### src/rtl/trng_pkg.sv
// Shared definitions for the TRNG byte reader.
// Holds the default generics (sample divider, output FIFO depth,
// repetition-count limit) and the byte type used on the data path.
package trng_pkg;

    localparam int DEF_SAMPLE_DIV = 4;
    localparam int DEF_FIFO_DEPTH = 4;
    localparam int DEF_REP_LIMIT  = 31;

    typedef logic [7:0] trng_byte_t;

endpackage

### src/rtl/trng_sync_fifo.sv
// Small synchronous byte FIFO with show-ahead output.
// Ports:
//   clk, rst_n  - clock, asynchronous active-low reset of pointers/level
//   push        - write push_data (accepted when not full, or when a pop
//                 happens in the same cycle)
//   pop         - remove head entry (ignored when empty)
//   flush       - discard all entries; overrides push and pop
//   full, empty - status flags
//   level       - number of stored entries
//   pop_data    - head entry, forced to 0 while empty
module trng_sync_fifo
    import trng_pkg::*;
#(
    parameter int DEPTH = DEF_FIFO_DEPTH
) (
    input  logic                     clk,
    input  logic                     rst_n,
    input  logic                     push,
    input  trng_byte_t               push_data,
    input  logic                     pop,
    input  logic                     flush,
    output logic                     full,
    output logic                     empty,
    output logic [$clog2(DEPTH):0]   level,
    output trng_byte_t               pop_data
);

    localparam int AW = $clog2(DEPTH);

    trng_byte_t          mem [DEPTH];
    logic [AW-1:0]       wr_ptr_reg;
    logic [AW-1:0]       rd_ptr_reg;
    logic [AW:0]         level_reg;
    logic                do_push;
    logic                do_pop;

    assign full    = (level_reg == (AW+1)'(DEPTH));
    assign empty   = (level_reg == '0);
    assign do_pop  = pop && !empty;
    // A full FIFO still takes a byte when the head leaves in the same cycle.
    assign do_push = push && (!full || do_pop);

    always_ff @(posedge clk) begin
        if (do_push && !flush) begin
            mem[wr_ptr_reg] <= push_data;
        end
    end

    always_ff @(posedge clk or negedge rst_n) begin
        if (!rst_n) begin
            wr_ptr_reg <= '0;
            rd_ptr_reg <= '0;
            level_reg  <= '0;
        end else if (flush) begin
            wr_ptr_reg <= '0;
            rd_ptr_reg <= '0;
            level_reg  <= '0;
        end else begin
            if (do_push) begin
                wr_ptr_reg <= wr_ptr_reg + 1'b1;
            end
            if (do_pop) begin
                rd_ptr_reg <= rd_ptr_reg + 1'b1;
            end
            if (do_push && !do_pop) begin
                level_reg <= level_reg + 1'b1;
            end else if (do_pop && !do_push) begin
                level_reg <= level_reg - 1'b1;
            end
        end
    end

    assign level    = level_reg;
    assign pop_data = empty ? '0 : mem[rd_ptr_reg];

endmodule

### src/rtl/trng_byte_reader.sv
// TRNG byte reader: synchronizes a ring-oscillator bit, decimates it,
// whitens it with a Von Neumann extractor, packs accepted bits MSB-first
// into bytes and queues them in a small FIFO. A repetition-count health
// test latches a failure, flushes the FIFO and blocks further output.
// Ports:
//   clk, rst_n   - clock, asynchronous active-low reset
//   ena          - block enable (0 clears the sampling/packing path)
//   raw_bit      - asynchronous entropy bit
//   rd_ready     - consumer takes rd_data this cycle
//   rd_valid     - rd_data holds an unread byte
//   rd_data      - oldest stored byte (0 when empty)
//   fifo_level   - bytes stored
//   overflow     - sticky, a byte was dropped on a full FIFO
//   health_fail  - sticky, repetition-count test failed
module trng_byte_reader
    import trng_pkg::*;
#(
    parameter int SAMPLE_DIV = DEF_SAMPLE_DIV,
    parameter int FIFO_DEPTH = DEF_FIFO_DEPTH,
    parameter int REP_LIMIT  = DEF_REP_LIMIT
) (
    input  logic                          clk,
    input  logic                          rst_n,
    input  logic                          ena,
    input  logic                          raw_bit,
    input  logic                          rd_ready,
    output logic                          rd_valid,
    output logic [7:0]                    rd_data,
    output logic [$clog2(FIFO_DEPTH):0]   fifo_level,
    output logic                          overflow,
    output logic                          health_fail
);

    logic [1:0]  sync_reg;
    logic [7:0]  div_cnt_reg;
    logic        phase_reg;        // 0: next sample is first of a pair
    logic        first_bit_reg;
    trng_byte_t  shift_reg;
    logic [2:0]  bit_cnt_reg;
    logic        push_pending_reg;
    trng_byte_t  push_data_reg;
    logic [7:0]  rep_cnt_reg;      // 0 means no sample seen since reset/enable
    logic        prev_sample_reg;
    logic        overflow_reg;
    logic        health_fail_reg;

    logic        sample;
    logic        tick;
    logic        accept;
    logic        rep_trip;
    logic        flush;
    logic        fifo_push;
    logic        fifo_pop;
    logic        fifo_full;
    logic        fifo_empty;

    assign sample   = sync_reg[1];
    assign tick     = ena && (div_cnt_reg == 8'(SAMPLE_DIV - 1));
    assign accept   = tick && phase_reg && (first_bit_reg != sample);
    assign rep_trip = (rep_cnt_reg == 8'(REP_LIMIT));
    // Flush on the trip cycle too, so the FIFO is empty as health_fail rises.
    assign flush     = rep_trip || health_fail_reg;
    assign fifo_push = push_pending_reg && !flush;
    assign rd_valid  = !fifo_empty && !health_fail_reg;
    assign fifo_pop  = rd_valid && rd_ready;

    always_ff @(posedge clk or negedge rst_n) begin
        if (!rst_n) begin
            sync_reg <= '0;
        end else begin
            sync_reg <= {sync_reg[0], raw_bit};
        end
    end

    always_ff @(posedge clk or negedge rst_n) begin
        if (!rst_n) begin
            div_cnt_reg      <= '0;
            phase_reg        <= 1'b0;
            first_bit_reg    <= 1'b0;
            shift_reg        <= '0;
            bit_cnt_reg      <= '0;
            push_pending_reg <= 1'b0;
            push_data_reg    <= '0;
            rep_cnt_reg      <= '0;
            prev_sample_reg  <= 1'b0;
        end else begin
            // A completed byte is still handed to the FIFO if ena drops.
            push_pending_reg <= accept && (bit_cnt_reg == 3'd7);
            if (accept && (bit_cnt_reg == 3'd7)) begin
                push_data_reg <= {shift_reg[6:0], first_bit_reg};
            end
            if (!ena) begin
                div_cnt_reg   <= '0;
                phase_reg     <= 1'b0;
                first_bit_reg <= 1'b0;
                shift_reg     <= '0;
                bit_cnt_reg   <= '0;
                rep_cnt_reg   <= '0;
            end else begin
                div_cnt_reg <= tick ? 8'd0 : div_cnt_reg + 8'd1;
                if (tick) begin
                    phase_reg       <= !phase_reg;
                    prev_sample_reg <= sample;
                    if (!phase_reg) begin
                        first_bit_reg <= sample;
                    end
                    if (rep_cnt_reg == 8'd0 || sample != prev_sample_reg) begin
                        rep_cnt_reg <= 8'd1;
                    end else if (!rep_trip) begin
                        rep_cnt_reg <= rep_cnt_reg + 8'd1;
                    end
                end
                if (accept) begin
                    shift_reg   <= {shift_reg[6:0], first_bit_reg};
                    bit_cnt_reg <= bit_cnt_reg + 3'd1;
                end
            end
        end
    end

    always_ff @(posedge clk or negedge rst_n) begin
        if (!rst_n) begin
            overflow_reg    <= 1'b0;
            health_fail_reg <= 1'b0;
        end else begin
            if (fifo_push && fifo_full && !fifo_pop) begin
                overflow_reg <= 1'b1;
            end
            if (rep_trip) begin
                health_fail_reg <= 1'b1;
            end
        end
    end

    trng_sync_fifo #(
        .DEPTH (FIFO_DEPTH)
    ) u_fifo (
        .clk       (clk),
        .rst_n     (rst_n),
        .push      (fifo_push),
        .push_data (push_data_reg),
        .pop       (fifo_pop),
        .flush     (flush),
        .full      (fifo_full),
        .empty     (fifo_empty),
        .level     (fifo_level),
        .pop_data  (rd_data)
    );

    assign overflow    = overflow_reg;
    assign health_fail = health_fail_reg;

endmodule

### config.mk
export PLATFORM = ihp-sg13g2
export DESIGN_NAME = trng_byte_reader
export DESIGN_NICKNAME = d
export VERILOG_FILES = /design/src/rtl/trng_pkg.sv /design/src/rtl/trng_sync_fifo.sv /design/src/rtl/trng_byte_reader.sv
export SDC_FILE = /design/constraint.sdc
export NUM_CORES = 1
export LEC_CHECK = 0
export BUFFER_PORTS_ARGS = -buffer_cell sg13g2_buf_4
export CAP_MARGIN = 10
export CORE_AREA = 18 18 115 166
export DETAILED_ROUTE_END_ITERATION = 8
export DIE_AREA = 0 0 133 184
export MAX_ROUTING_LAYER = Metal4
export PLACE_DENSITY = 0.73
export SYNTH_ARGS = -nofsm -noshare
export SYNTH_HDL_FRONTEND = slang
export SYNTH_SLANG_ARGS = --single-unit
### constraint.sdc
create_clock -name clk -period 1.5 [get_ports clk]
set_input_delay 0.225 -clock clk [delete_from_list [all_inputs] [get_ports clk]]
set_output_delay 0.225 -clock clk [all_outputs]
set_load 0.02 [all_outputs]
==> After elaboration in Yosys (flattened, before gate mapping) <==
Memories as Yosys holds them, arrays and structs flattened.
Cells that the tools add are included.
{ "word_totals": {"regBits": 49, "mem_bits_rw": 32, "output_inout_bits": 14, "elab_cells": 91, "memories": 1} }
{ "mem_list": {"columns": ["name", "depth", "width", "rd", "rd_ports_with_merged_regs", "wr", "line", "source"], "rows": [
  ["u_fifo.mem", 4, 8, 1, 0, 1, "trng_sync_fifo.sv:30", "trng_byte_t mem [DEPTH];"]
]} }
{ "classes": {"addsub": 7, "n_eq_ne": 10, "n_mux": 25, "n_reduce_logical": 33} }
{ "op_table": {"columns": ["operator", "count"], "rows": [
  ["two-way mux 8 bit", 7],
  ["adder 8 x 1 -> 8 bit, second input constant", 2],
  ["two-way mux 3 bit", 5],
  ["logical AND 1 bit", 14],
  ["two-way mux 7 bit", 2],
  ["== test 8 x 2 -> 1 bit, second input constant", 1],
  ["== test 8 x 5 -> 1 bit, second input constant", 1],
  ["logical NOT 1 bit", 8],
  ["logical NOT 8 bit", 1],
  ["two-way mux 2 bit", 4],
  ["two-way mux 1 bit", 7],
  ["adder 3 x 1 -> 3 bit, second input constant", 2],
  ["== test 3 bit, second input constant", 2],
  ["AND reduction 2 bit", 3],
  ["adder 2 x 1 -> 2 bit, second input constant", 2],
  ["inequality test 2 x 1 -> 1 bit, second input constant", 2],
  ["nonzero test 2 bit", 2],
  ["logical NOT 3 bit", 1],
  ["logical OR 1 bit", 3],
  ["inequality test 3 x 2 -> 1 bit, second input constant", 1],
  ["nonzero test 3 bit", 1],
  ["subtractor 3 x 1 -> 3 bit, second input constant", 1],
  ["inequality test 1 bit", 2],
  ["inequality test 2 bit, second input constant", 1]
]} }

==> Logic depth before layout (Yosys ltp) <==
Gate-level depths: netlist of run 1.
{ "depth": {"ltp_word": 12, "mapped_depth": 7} }

==> Cells and area by module <==
From an unflattened synthesis of run 1, not the netlist that was laid out.
{ "unflattened": {"cells_unflattened": 334, "area_unflattened_um2": 7105.1} }
{ "by_module_without_submodules": {"columns": ["module", "instances", "cells_each", "area_per_inst_um2"], "rows": [
  ["trng_byte_reader", 1, 193, 3626.9],
  ["trng_sync_fifo", 1, 141, 3478.2]
]} }

==> Worst setup path after synthesis of run 1 <==
OpenSTA, ideal clock, no wires.
{ "synth_timing": {"path_kind": "input -> register", "start": "in ena", "end": "reg push_data_reg[0]", "setup_time_ns": 0.122, "arrival_ns": 1.121, "path_slack_ns": 0.257, "cell_stages": 7, "path_cell_list": "buf_8 nor2b_1 nand4_1 buf_4 nor4_2 buf_4 mux2_1"} }
{ "synth_via": {"elab_chain_cells": 4} }
{ "synth_lines": {"columns": ["item", "line", "source"], "rows": [
  ["start: declaration", "trng_byte_reader.sv:24", "input logic ena,"],
  ["logical AND 1 bit", "trng_byte_reader.sv:58", "assign tick = ena && (div_cnt_reg == 8'(SAMPLE_DIV - 1));"],
  ["logical AND 1 bit (2 in a row)", "trng_byte_reader.sv:59", "assign accept = tick && phase_reg && (first_bit_reg != sample);"],
  ["logical AND 1 bit", "trng_byte_reader.sv:89", "if (accept && (bit_cnt_reg == 3'd7)) begin"],
  ["end signal: assignment", "trng_byte_reader.sv:90", "push_data_reg <= {shift_reg[6:0], first_bit_reg};"],
  ["end: declaration", "trng_byte_reader.sv:41", "trng_byte_t push_data_reg;"]
]} }
Every way passes these cells.
A chain may end at the register's enable or synchronous reset.

==> Worst setup path in the final report of run 1 <==
{ "layout_timing": {"start": "reg u_fifo.rd_ptr_reg[0]", "end": "out rd_data[6]"} }
{ "layout_via": {"elab_chain_cells": 2} }
{ "layout_lines": {"columns": ["item", "line", "source"], "rows": [
  ["start: declaration", "trng_sync_fifo.sv:32", "logic [AW-1:0] rd_ptr_reg;"],
  ["start signal: assignment", "trng_sync_fifo.sv:63", "rd_ptr_reg <= rd_ptr_reg + 1'b1;"],
  ["memory (4 x 8 bit)", null, null],
  ["two-way mux 8 bit", "trng_sync_fifo.sv:74", "assign pop_data = empty ? '0 : mem[rd_ptr_reg];"],
  ["end: declaration", "trng_byte_reader.sv:28", "output logic [7:0] rd_data,"]
]} }
Every way passes these cells.

==> results of run 1 <==
## per-stage QoR
step                      instance area [sq um]  utilization (%)  instances  hold slack (ps)
after CTS                                  8260             59.6        402              106
final                                      8320             60.0        404              119
after detailed placement                   7410             53.5        369              184
after floorplan                            7100                -        339              184
after global placement                     7410             53.5        369              185
after global routing                       8320             60.0        404             88.9
## critical path: stages (launching register included)
cell	delay [ps]
dfrbpq_1	200
buf_2	220
mux4_1	280
nor2b_1	80
buf_4	90
## worst paths after layout
| check | start | to | cells after the start |
|---|---|---|---|
| worst max-delay path | u_fifo.rd_ptr_reg[0] | rd_data[6] | 4 |
| worst min-delay path | rst_n | div_cnt_reg[5] | 1 |
| worst max register to register | rep_cnt_reg[2] | u_fifo.mem[1][7] | 5 |
| worst min register to register | sync_reg[0] | sync_reg[1] | 0 |
| max in group asynchronous | rst_n | u_fifo.level[1] | 3 |
| min in group clk | ena | rep_cnt_reg[0] | 3 |
## cells by family (layout without fill, tap and decap cells)
| kind of cell | after synthesis | after routing | share of synthesized area (%) |
|---|---|---|---|
| and+or+nand+nor | 104 | 104 | 14.8 |
| DFF | 81 | 81 | 57.7 |
| muxes | 57 | 57 | 17.4 |
| buffers and inverters | 25 | 90 | 2.93 |
| AOI/OAI and AO/OA | 21 | 21 | 3.09 |
| xor gates and xnor gates | 19 | 19 | 4.01 |
| other | 1 | 32 | 0.106 |
## cells in the mapped netlist (3+ instances only)
master and count:
nor2_1 14, or3_1 3, mux4_1 8, or2_1 3
mux2_1 49, a21oi_1 6, nor2b_1 12, xor2_1 6
nor4_2 3, inv_1 12, o21ai_1 9, nand2_1 10
buf_4 3, and2_1 24, nor3_1 5, dfrbpq_1 81
nand4_1 5, xnor2_1 13, nand3_1 10, buf_1 7
## where the power goes
part	internal [mW]	switching (mW)
Clock	1.62	0.710
Combinational	0.380	0.269
Sequential	3.04	0.0509
## routing by layer
metal   vias to the layer above  share of wire [%]
Metal5                        -                  0
Metal4                        0               0.96
Metal3                       26                 36
Metal2                     1023                 63
Metal1                     1305                  -
## area by class of cell
class / count / share of cell area [%]
tie: 32 / 2.79
sequential: 81 / 47.7
clock buffer: 17 / 9.01
multi-input combinational: 201 / 32.5
inverter: 12 / 0.786
timing repair buffer: 46 / 6.17
clock inverter: 15 / 0.982
## repair_timing
action                     in CTS  in global routing
setup buffers                   0                  2
hold buffers                    1                  0
setup endpoints to repair       8                 28
hold endpoints to repair        1                  0
resized for setup               1                  2
pin swaps                       0                  2
==> flow_metrics.py, run 1 <==
metrics = {
    "status": {
        "status": "finished, violations left",
        "violations": "fanout limit",
    },
    "grt": {
        "grt_pass1_wl_um": 16000,
        "grtUsageTotal_pct": 8.26,
        "grt_max_degree": 17,
        "antenna_found_initial": 0,
        "grt_pass1_vias": 2518,
        "metal2_usage_pct": 17.1,
        "grt_busiest_layer": "Metal2",
        "grt-ovfl-total": 0,
        "grt_use_metal4_pct": 0,
        "grt_use_metal3_pct": 7.78,
    },
    "timing": {
        "relSlewSlack_pct": 82.2,
        "fmax_ghz": 0.722,
        "layout_setup_ws_ps": 115,
        "post-route-min-period_ps": 1390,
        "drv_fanout": 1,
        "rsz0062_at_grt": "false",
        "finalCritPeriodShare_pct": 92.3,
        "hold_viol": 0,
        "clock_skew_ps": 5.99,
        "drv_slew": 0,
        "tns_ps": 0,
        "max_slew.worst_pin.slew_ps": 446,
        "setup_viol": 0,
    },
    "route": {
        "metal3WireLength_um": 3440,
        "num_vias": 2354,
        "drtPass1Iterations": 4,
        "wl_metal4_um": 91,
        "dr.first_iter.drc_count": 142,
        "viasPerCell": 5.83,
        "wl_um": 9500,
        "wl_metal2_um": 5970,
        "ant_nets": 0,
        "drcViolationCount": 0,
        "routedWlPerCell_um": 23.5,
    },
    "die": {
        "die_area_sq_um": 24500,
        "ioPinCount": 19,
        "num_rows": 38,
        "die_w_um": 133,
        "start_util_pct": 49.6,
        "core_sq_um": 13900,
        "die_y_um": 184,
        "nWellTaps": 0,
    },
    "layout": {
        "multi_input_area_sq_um": 2710,
        "layout-drive-gt1-share_pct": 12.9,
        "final_cell_mix": "81 x dfrbpq_1, 49 x mux2_1, 32 x tiehi, 27 x inv_1, 24 x and2_1",
        "regArea_sq_um": 3970,
        "syn_to_final_growth_pct": 21.0,
        "regMostFlops": "u_fifo.mem",
        "largest_reg_flops": 32,
        "final_net_count": 396,
        "nFillCells": 673,
        "antennaDiodeCount": 0,
        "layout_commonest_cell": "dfrbpq_1",
    },
    "yosys": {
        "synth.top_cell.area_share_pct": 57.7,
        "synth.top_cells.by_area": "dfrbpq_1 58%, mux2_1 13%, mux4_1 4.4%",
        "ys_ff_latch": 81,
        "yosysTopAreaCell": "dfrbpq_1",
        "synth_area_sq_um": 6870,
        "avgSynthCellArea_sq_um": 22.3,
        "seq_area_frac_synth_pct": 57.7,
        "ys.flop_type": "dfrbpq_1",
        "ys_warn_count": 1,
        "netlist_instances": 308,
        "synth.distinct_cells": 35,
    },
    "worst_setup_path": {
        "path_class": "flip-flop to output pin",
        "cp-start-kind": "flip-flop",
        "reg2reg_slack_ps": 150,
        "critical_path_arrival_ps": 1160,
        "required_ps": 1270,
        "path_max_fanout": 8,
        "cp-end-kind": "output pin",
    },
    "clock_network": {
        "clock-sinks": 81,
        "clk_pin_slew_ps": 30,
        "clk_latency_ps": 290,
        "cts_max_level": 4,
        "cts_buffers": 17,
        "cts-root-buf": "buf_8",
        "cts.path.max_buffers": 2,
        "cts_tree": "done",
    },
    "place": {
        "dp_slack_ps": 66.0,
        "place_congestion": 0.564,
        "portBuffers": 18,
        "hpwl_um": 7060,
    },
    "pwr": {
        "peakVddDrop_v": 0.00657,
        "power_mw": 6.07,
        "cellLeakagePower_nw": 407,
        "power_density_nw_per_um2": 730,
    },
    "flow_run": {
        "drv_cap": 0,
    },
    "hold_path": {
        "hp-class": "input pin to asynchronous set/reset pin",
    },
}
Note: power is estimated with default switching activity, not from simulation.
==> run 2: changes to the inputs <==
--- a/config.mk
+++ b/config.mk
@@ -10,8 +10,8 @@
 export CORE_AREA = 18 18 115 166
 export DETAILED_ROUTE_END_ITERATION = 8
 export DIE_AREA = 0 0 133 184
-export MAX_ROUTING_LAYER = Metal4
 export PLACE_DENSITY = 0.73
+export RECOVER_POWER = 100
 export SYNTH_ARGS = -nofsm -noshare
 export SYNTH_HDL_FRONTEND = slang
 export SYNTH_SLANG_ARGS = --single-unit
==> run 2 against run 1 <==
Effect of this change: highest routed layer unchanged; the flow still finishes with violations (fanout limit); non-clock buffer count unchanged; critical path type unchanged; clock-buffer cell count is the same; core utilization decreased by 0.90 points; largest power group unchanged.
==> flow_metrics.py, run 2 (synthesis gave the netlist of run 1 again) <==
metrics = {
    "route": {
        "wl_um": 9490,
        "viasPerCell": 5.83,
        "dr.first_iter.drc_count": 138,
        "wl_metal4_um": 48,
        "num_vias": 2356,
        "metal3WireLength_um": 3460,
        "routedWlPerCell_um": 23.5,
        "wl_metal2_um": 5980,
        "drcViolationCount": 0,
        "ant_nets": 0,
        "drtPass1Iterations": 4,
    },
    "die": {
        "core_sq_um": 13900,
        "ioPinCount": 19,
        "start_util_pct": 49.6,
        "nWellTaps": 0,
        "die_w_um": 133,
        "num_rows": 38,
        "die_y_um": 184,
        "die_area_sq_um": 24500,
    },
    "timing": {
        "max_slew.worst_pin.slew_ps": 448,
        "relSlewSlack_pct": 82.2,
        "drv_fanout": 1,
        "rsz0062_at_grt": "false",
        "fmax_ghz": 0.715,
        "layout_setup_ws_ps": 101,
        "drv_slew": 0,
        "post-route-min-period_ps": 1400,
        "hold_viol": 0,
        "hold_slack_ps": 179,
        "tns_ps": 0,
        "setup_viol": 0,
        "clock_skew_ps": 7.03,
        "finalCritPeriodShare_pct": 93.3,
    },
    "clock_network": {
        "cts-root-buf": "buf_8",
        "clk_latency_ps": 300,
        "cts_tree": "done",
        "cts_max_level": 4,
        "clk_pin_slew_ps": 30,
        "cts_buffers": 17,
        "cts.path.max_buffers": 2,
        "clock-sinks": 81,
    },
    "place": {
        "portBuffers": 18,
        "dp_slack_ps": 66.0,
        "hpwl_um": 7060,
        "placed_cells": 369,
        "placed_area_sq_um": 7410,
        "place_congestion": 0.459,
    },
    "grt": {
        "grt-ovfl-total": 0,
        "antenna_found_initial": 0,
        "grt_pass1_wl_um": 16000,
        "grt_max_degree": 17,
        "grt_pass1_vias": 2501,
        "grtUsageTotal_pct": 5.93,
    },
    "layout": {
        "fin_util_pct": 59.1,
        "layout-drive-gt1-share_pct": 8.91,
        "final_net_count": 396,
        "fin_area_sq_um": 8190,
        "antennaDiodeCount": 0,
        "largest_reg_flops": 32,
        "syn_to_final_growth_pct": 19.2,
        "multi_input_area_sq_um": 2680,
        "nFillCells": 686,
        "regArea_sq_um": 3970,
        "final_cell_mix": "81 x dfrbpq_1, 49 x mux2_1, 33 x buf_1, 32 x tiehi, 27 x inv_1",
        "stdcell_count": 404,
        "regMostFlops": "u_fifo.mem",
        "layout_commonest_cell": "dfrbpq_1",
    },
    "worst_setup_path": {
        "slowest_delay_ps": 270,
        "cpMaxStageDelayCell": "mux4_1",
        "critical_path_arrival_ps": 1170,
        "worstPathCellList": "buf_2 -> mux4_1 -> nor2b_1 -> buf_1",
        "path_max_fanout": 8,
        "path_class": "flip-flop to output pin",
        "cp-end-kind": "output pin",
        "crit_buf_inv": 2,
        "required_ps": 1270,
        "critical-path-top-delay-family": "buffers and inverters",
        "cp-start-kind": "flip-flop",
    },
    "status": {
        "violations": "fanout limit",
        "status": "finished, violations left",
    },
    "pwr": {
        "clock_power_share_pct": 38.7,
        "power_mw": 6.04,
        "cellLeakagePower_nw": 411,
        "power_density_nw_per_um2": 738,
        "peakVddDrop_v": 0.00658,
        "pwr-share-seq_pct": 51.1,
        "intPower_mw": 5.02,
        "p_comb_share_pct": 10.3,
        "p_sw_mw": 1.03,
        "switching_share_pct": 17.0,
    },
    "hold_path": {
        "hp-class": "input pin to asynchronous set/reset pin",
    },
    "flow_run": {
        "drv_cap": 0,
    },
}
## run 2: changes by cell type in the layout (fill, tap and decap cells not counted), sizes merged
cell,delta
buf,-1
dlygate4sd2,+1
## run 2: repair_timing
action	in CTS	in global routing
setup buffers	0	2
hold endpoints to repair	1	0
hold buffers	1	0
resized for setup	1	2
setup endpoints to repair	8	26
pin swaps	0	2
## run 2: per-layer routing
metal	global-route usage [%]	part of all wire [%]	vias up
Metal5	0	0	-
Metal3	7.81	36	17
Metal4	0	0.51	0
Metal1	-	-	1302
Metal2	17.1	63	1037
## run 2: worst paths after layout
path                                      start                to  slack [ps]  cells past startpoint
setup / recovery           u_fifo.rd_ptr_reg[0]        rd_data[4]         100                      4
hold / removal                            rst_n    div_cnt_reg[6]         180                      1
setup reg to reg                 rep_cnt_reg[2]  u_fifo.mem[2][7]         120                      6
hold reg to reg                     sync_reg[0]       sync_reg[1]         190                      0
max in group asynchronous                 rst_n   u_fifo.level[1]         790                      3
min in group clk                    sync_reg[0]       sync_reg[1]         190                      0
## run 2: power groups by stage
stage | clock, mW | combinational [mW] | sequential [mW]
3_3_place_gp | 0 | 0.637 | 3.11
6_report | 2.34 | 0.620 | 3.09
4_1_cts | 2.37 | 0.650 | 3.09
5_1_grt | 2.48 | 0.669 | 3.10
2_1_floorplan | 0 | 0.463 | 3.13
3_5_place_dp | 0 | 0.642 | 3.11
## run 2: final cells by class
class                           count  area share, %
Clock buffer                       17           9.15
Clock inverter                     15          0.997
Inverter                           12          0.798
Multi-Input combinational cell    201           32.7
Sequential cell                    81           48.4
Tie cell                           32           2.84
Timing Repair Buffer               46           5.05
==> run 3: changes to the inputs <==
--- a/config.mk
+++ b/config.mk
@@ -7,9 +7,9 @@
 export LEC_CHECK = 0
 export BUFFER_PORTS_ARGS = -buffer_cell sg13g2_buf_4
 export CAP_MARGIN = 10
-export CORE_AREA = 18 18 115 166
+export CORE_AREA = 20 20 117 168
 export DETAILED_ROUTE_END_ITERATION = 8
-export DIE_AREA = 0 0 133 184
+export DIE_AREA = 0 0 137 188
 export PLACE_DENSITY = 0.73
 export RECOVER_POWER = 100
 export SYNTH_ARGS = -nofsm -noshare
==> run 3 against run 2 <==
Effect of this change: the run still ends with fanout limit unresolved; core utilization down 0.12 points; first-iteration DRC count up 17%; fmax decreased by 1.2%; sequential power is essentially flat; register-to-register slack barely moved; critical path depth unchanged; cell area down 0.20%; global-route usage shrank 0.35 points; clock power about the same; power barely moved; non-clock buffer count decreased by 2; largest power group unchanged.
==> flow_metrics.py, run 3 (synthesis gave the netlist of run 1 again) <==
metrics = {
    "status": {
        "status": "finished, violations left",
        "violations": "fanout limit",
    },
    "worst_setup_path": {
        "path_max_fanout": 8,
        "crit_cells": 4,
        "path_class": "flip-flop to output pin",
        "critPathLaunch": "u_fifo.rd_ptr_reg[0]",
        "rr_worst_depth": 6,
        "critPathCapture": "rd_data[7]",
        "regToRegStartpoint": "div_cnt_reg[0]",
        "required_ps": 1270,
        "worstPathCellList": "buf_2 -> mux4_1 -> nor2b_1 -> buf_1",
        "cp-start-kind": "flip-flop",
        "slowest_delay_ps": 280,
        "crit_buf_inv": 2,
        "cp-end-kind": "output pin",
        "critical_path_arrival_ps": 1190,
        "worst_r2r_endpoint": "rep_cnt_reg[7]",
        "cpMaxStageDelayCell": "mux4_1",
        "reg2reg_slack_ps": 120,
        "critical-path-top-delay-family": "buffers and inverters",
    },
    "timing": {
        "fmax_ghz": 0.706,
        "tns_ps": 0,
        "max_slew.worst_pin.slew_ps": 307,
        "hold_slack_ps": 157,
        "post-route-min-period_ps": 1420,
        "drv_slew": 0,
        "layout_setup_ws_ps": 83.1,
        "relSlewSlack_pct": 87.7,
        "clock_skew_ps": 7.42,
        "rsz0062_at_grt": "false",
        "drv_fanout": 1,
        "finalCritPeriodShare_pct": 94.5,
        "setup_viol": 0,
        "hold_viol": 0,
    },
    "layout": {
        "largest_reg_flops": 32,
        "layout-drive-gt1-share_pct": 8.71,
        "regMostFlops": "u_fifo.mem",
        "final_cell_mix": "81 x dfrbpq_1, 49 x mux2_1, 33 x buf_1, 32 x tiehi, 27 x inv_1",
        "antennaDiodeCount": 0,
        "nFillCells": 683,
        "fin_area_sq_um": 8170,
        "syn_to_final_growth_pct": 18.9,
        "layout_commonest_cell": "dfrbpq_1",
        "final_net_count": 394,
    },
    "clock_network": {
        "cts_buffers": 17,
        "clock-sinks": 81,
        "clk_latency_ps": 290,
        "clk_pin_slew_ps": 30,
        "cts_max_level": 4,
        "cts_tree": "done",
        "cts-root-buf": "buf_8",
        "cts.path.max_buffers": 2,
        "hold_buffers": 0,
    },
    "flow_run": {
        "drv_cap": 0,
    },
    "die": {
        "num_rows": 38,
        "core_sq_um": 13900,
        "die_area_sq_um": 25800,
        "nWellTaps": 0,
        "start_util_pct": 49.6,
        "ioPinCount": 19,
        "die_w_um": 137,
        "die_y_um": 188,
    },
    "place": {
        "portBuffers": 18,
        "hpwl_um": 7120,
        "place_congestion": 0.485,
        "dp_slack_ps": -14.6,
        "placed_area_sq_um": 7400,
    },
    "route": {
        "ant_nets": 0,
        "wl_um": 9910,
        "viasPerCell": 5.83,
        "routedWlPerCell_um": 24.7,
        "num_vias": 2342,
        "drtPass1Iterations": 4,
        "dr.first_iter.drc_count": 162,
        "drcViolationCount": 0,
    },
    "pwr": {
        "p_sw_mw": 1.03,
        "intPower_mw": 5.01,
        "peakVddDrop_v": 0.00519,
        "cellLeakagePower_nw": 412,
        "clock_power_share_pct": 38.6,
        "p_comb_share_pct": 10.4,
        "power_density_nw_per_um2": 739,
        "switching_share_pct": 17.0,
        "pwr-share-seq_pct": 51.1,
    },
    "grt": {
        "grt-ovfl-total": 0,
        "grtUsageTotal_pct": 5.59,
        "antenna_found_initial": 0,
        "grt_pass1_vias": 2413,
        "grt_max_degree": 17,
        "grt_pass1_wl_um": 16000,
    },
    "hold_path": {
        "worstHoldStart": "raw_bit",
        "hp-class": "input pin to flip-flop",
    },
}
[run 3: cell types whose count changed in the layout (fill, tap and decap cells not counted)]
cell / before / now
nand2_1: 11 / 10
buf_8: 1 / 3
dlygate4sd3_1: 1 / 0
nor3_1: 4 / 5
nand2_2: 1 / 2
buf_4: 8 / 5
nor3_2: 3 / 2
[run 3: through the flow]
| step | utilization, % | std cells | power (mW) |
|---|---|---|---|
| after floorplan | - | 339 | 3.59 |
| after global placement | 53.4 | 366 | 3.75 |
| after detailed placement | 53.4 | 366 | 3.76 |
| after CTS | 59.6 | 399 | 6.11 |
| after global routing | 59.0 | 402 | 6.22 |
| final | 59.0 | 402 | 6.04 |
[run 3: cell type report]
type	count	area (sq um)	area share (%)
repair buffers	44	401	4.91
inverters	12	65.3	0.799
clock inverters	15	81.6	0.999
tie cells	32	232	2.84
multi-input cells	201	2680	32.7
flip-flops and latches	81	3970	48.5
clock buffers	17	749	9.17
[run 3: worst register-to-register path: stages, from the launching register on]
cell and delay (ps):
dfrbpq_1 200, and2_1 160, nand4_1 170, buf_1 190, a22oi_1 290, nand4_1 190
o21ai_1 60
[run 3: worst min-delay path by stage]
stage                  end  slack, ps  depth (start not counted)
2_1_floorplan  sync_reg[1]        180                          0
3_3_place_gp   sync_reg[1]        190                          0
3_5_place_dp   sync_reg[1]        190                          0
4_1_cts        sync_reg[0]         20                          1
5_1_grt        sync_reg[0]        150                          1
6_report       sync_reg[0]        160                          1
[run 3: metal layers]
layer / GRT usage (%) / wire length, um / up-vias
Metal2: 16.2 / 6250 / 1037
Metal4: 0 / 67 / 0
Metal5: 0 / 0 / -
Metal1: - / - / 1293
Metal3: 7.31 / 3600 / 12
[run 3: power groups by stage]
stage	Combinational [mW]	Sequential [mW]	Clock [mW]
2_1_floorplan	0.463	3.13	0
3_3_place_gp	0.642	3.11	0
3_5_place_dp	0.647	3.11	0
4_1_cts	0.652	3.09	2.37
5_1_grt	0.672	3.10	2.45
6_report	0.626	3.09	2.33
[run 3: repair_timing]
item | CTS | global route
gates resized for setup | 2 | 1
pin swaps | 2 | 2
setup buffers | 1 | 3
setup endpoints to repair | 28 | 31
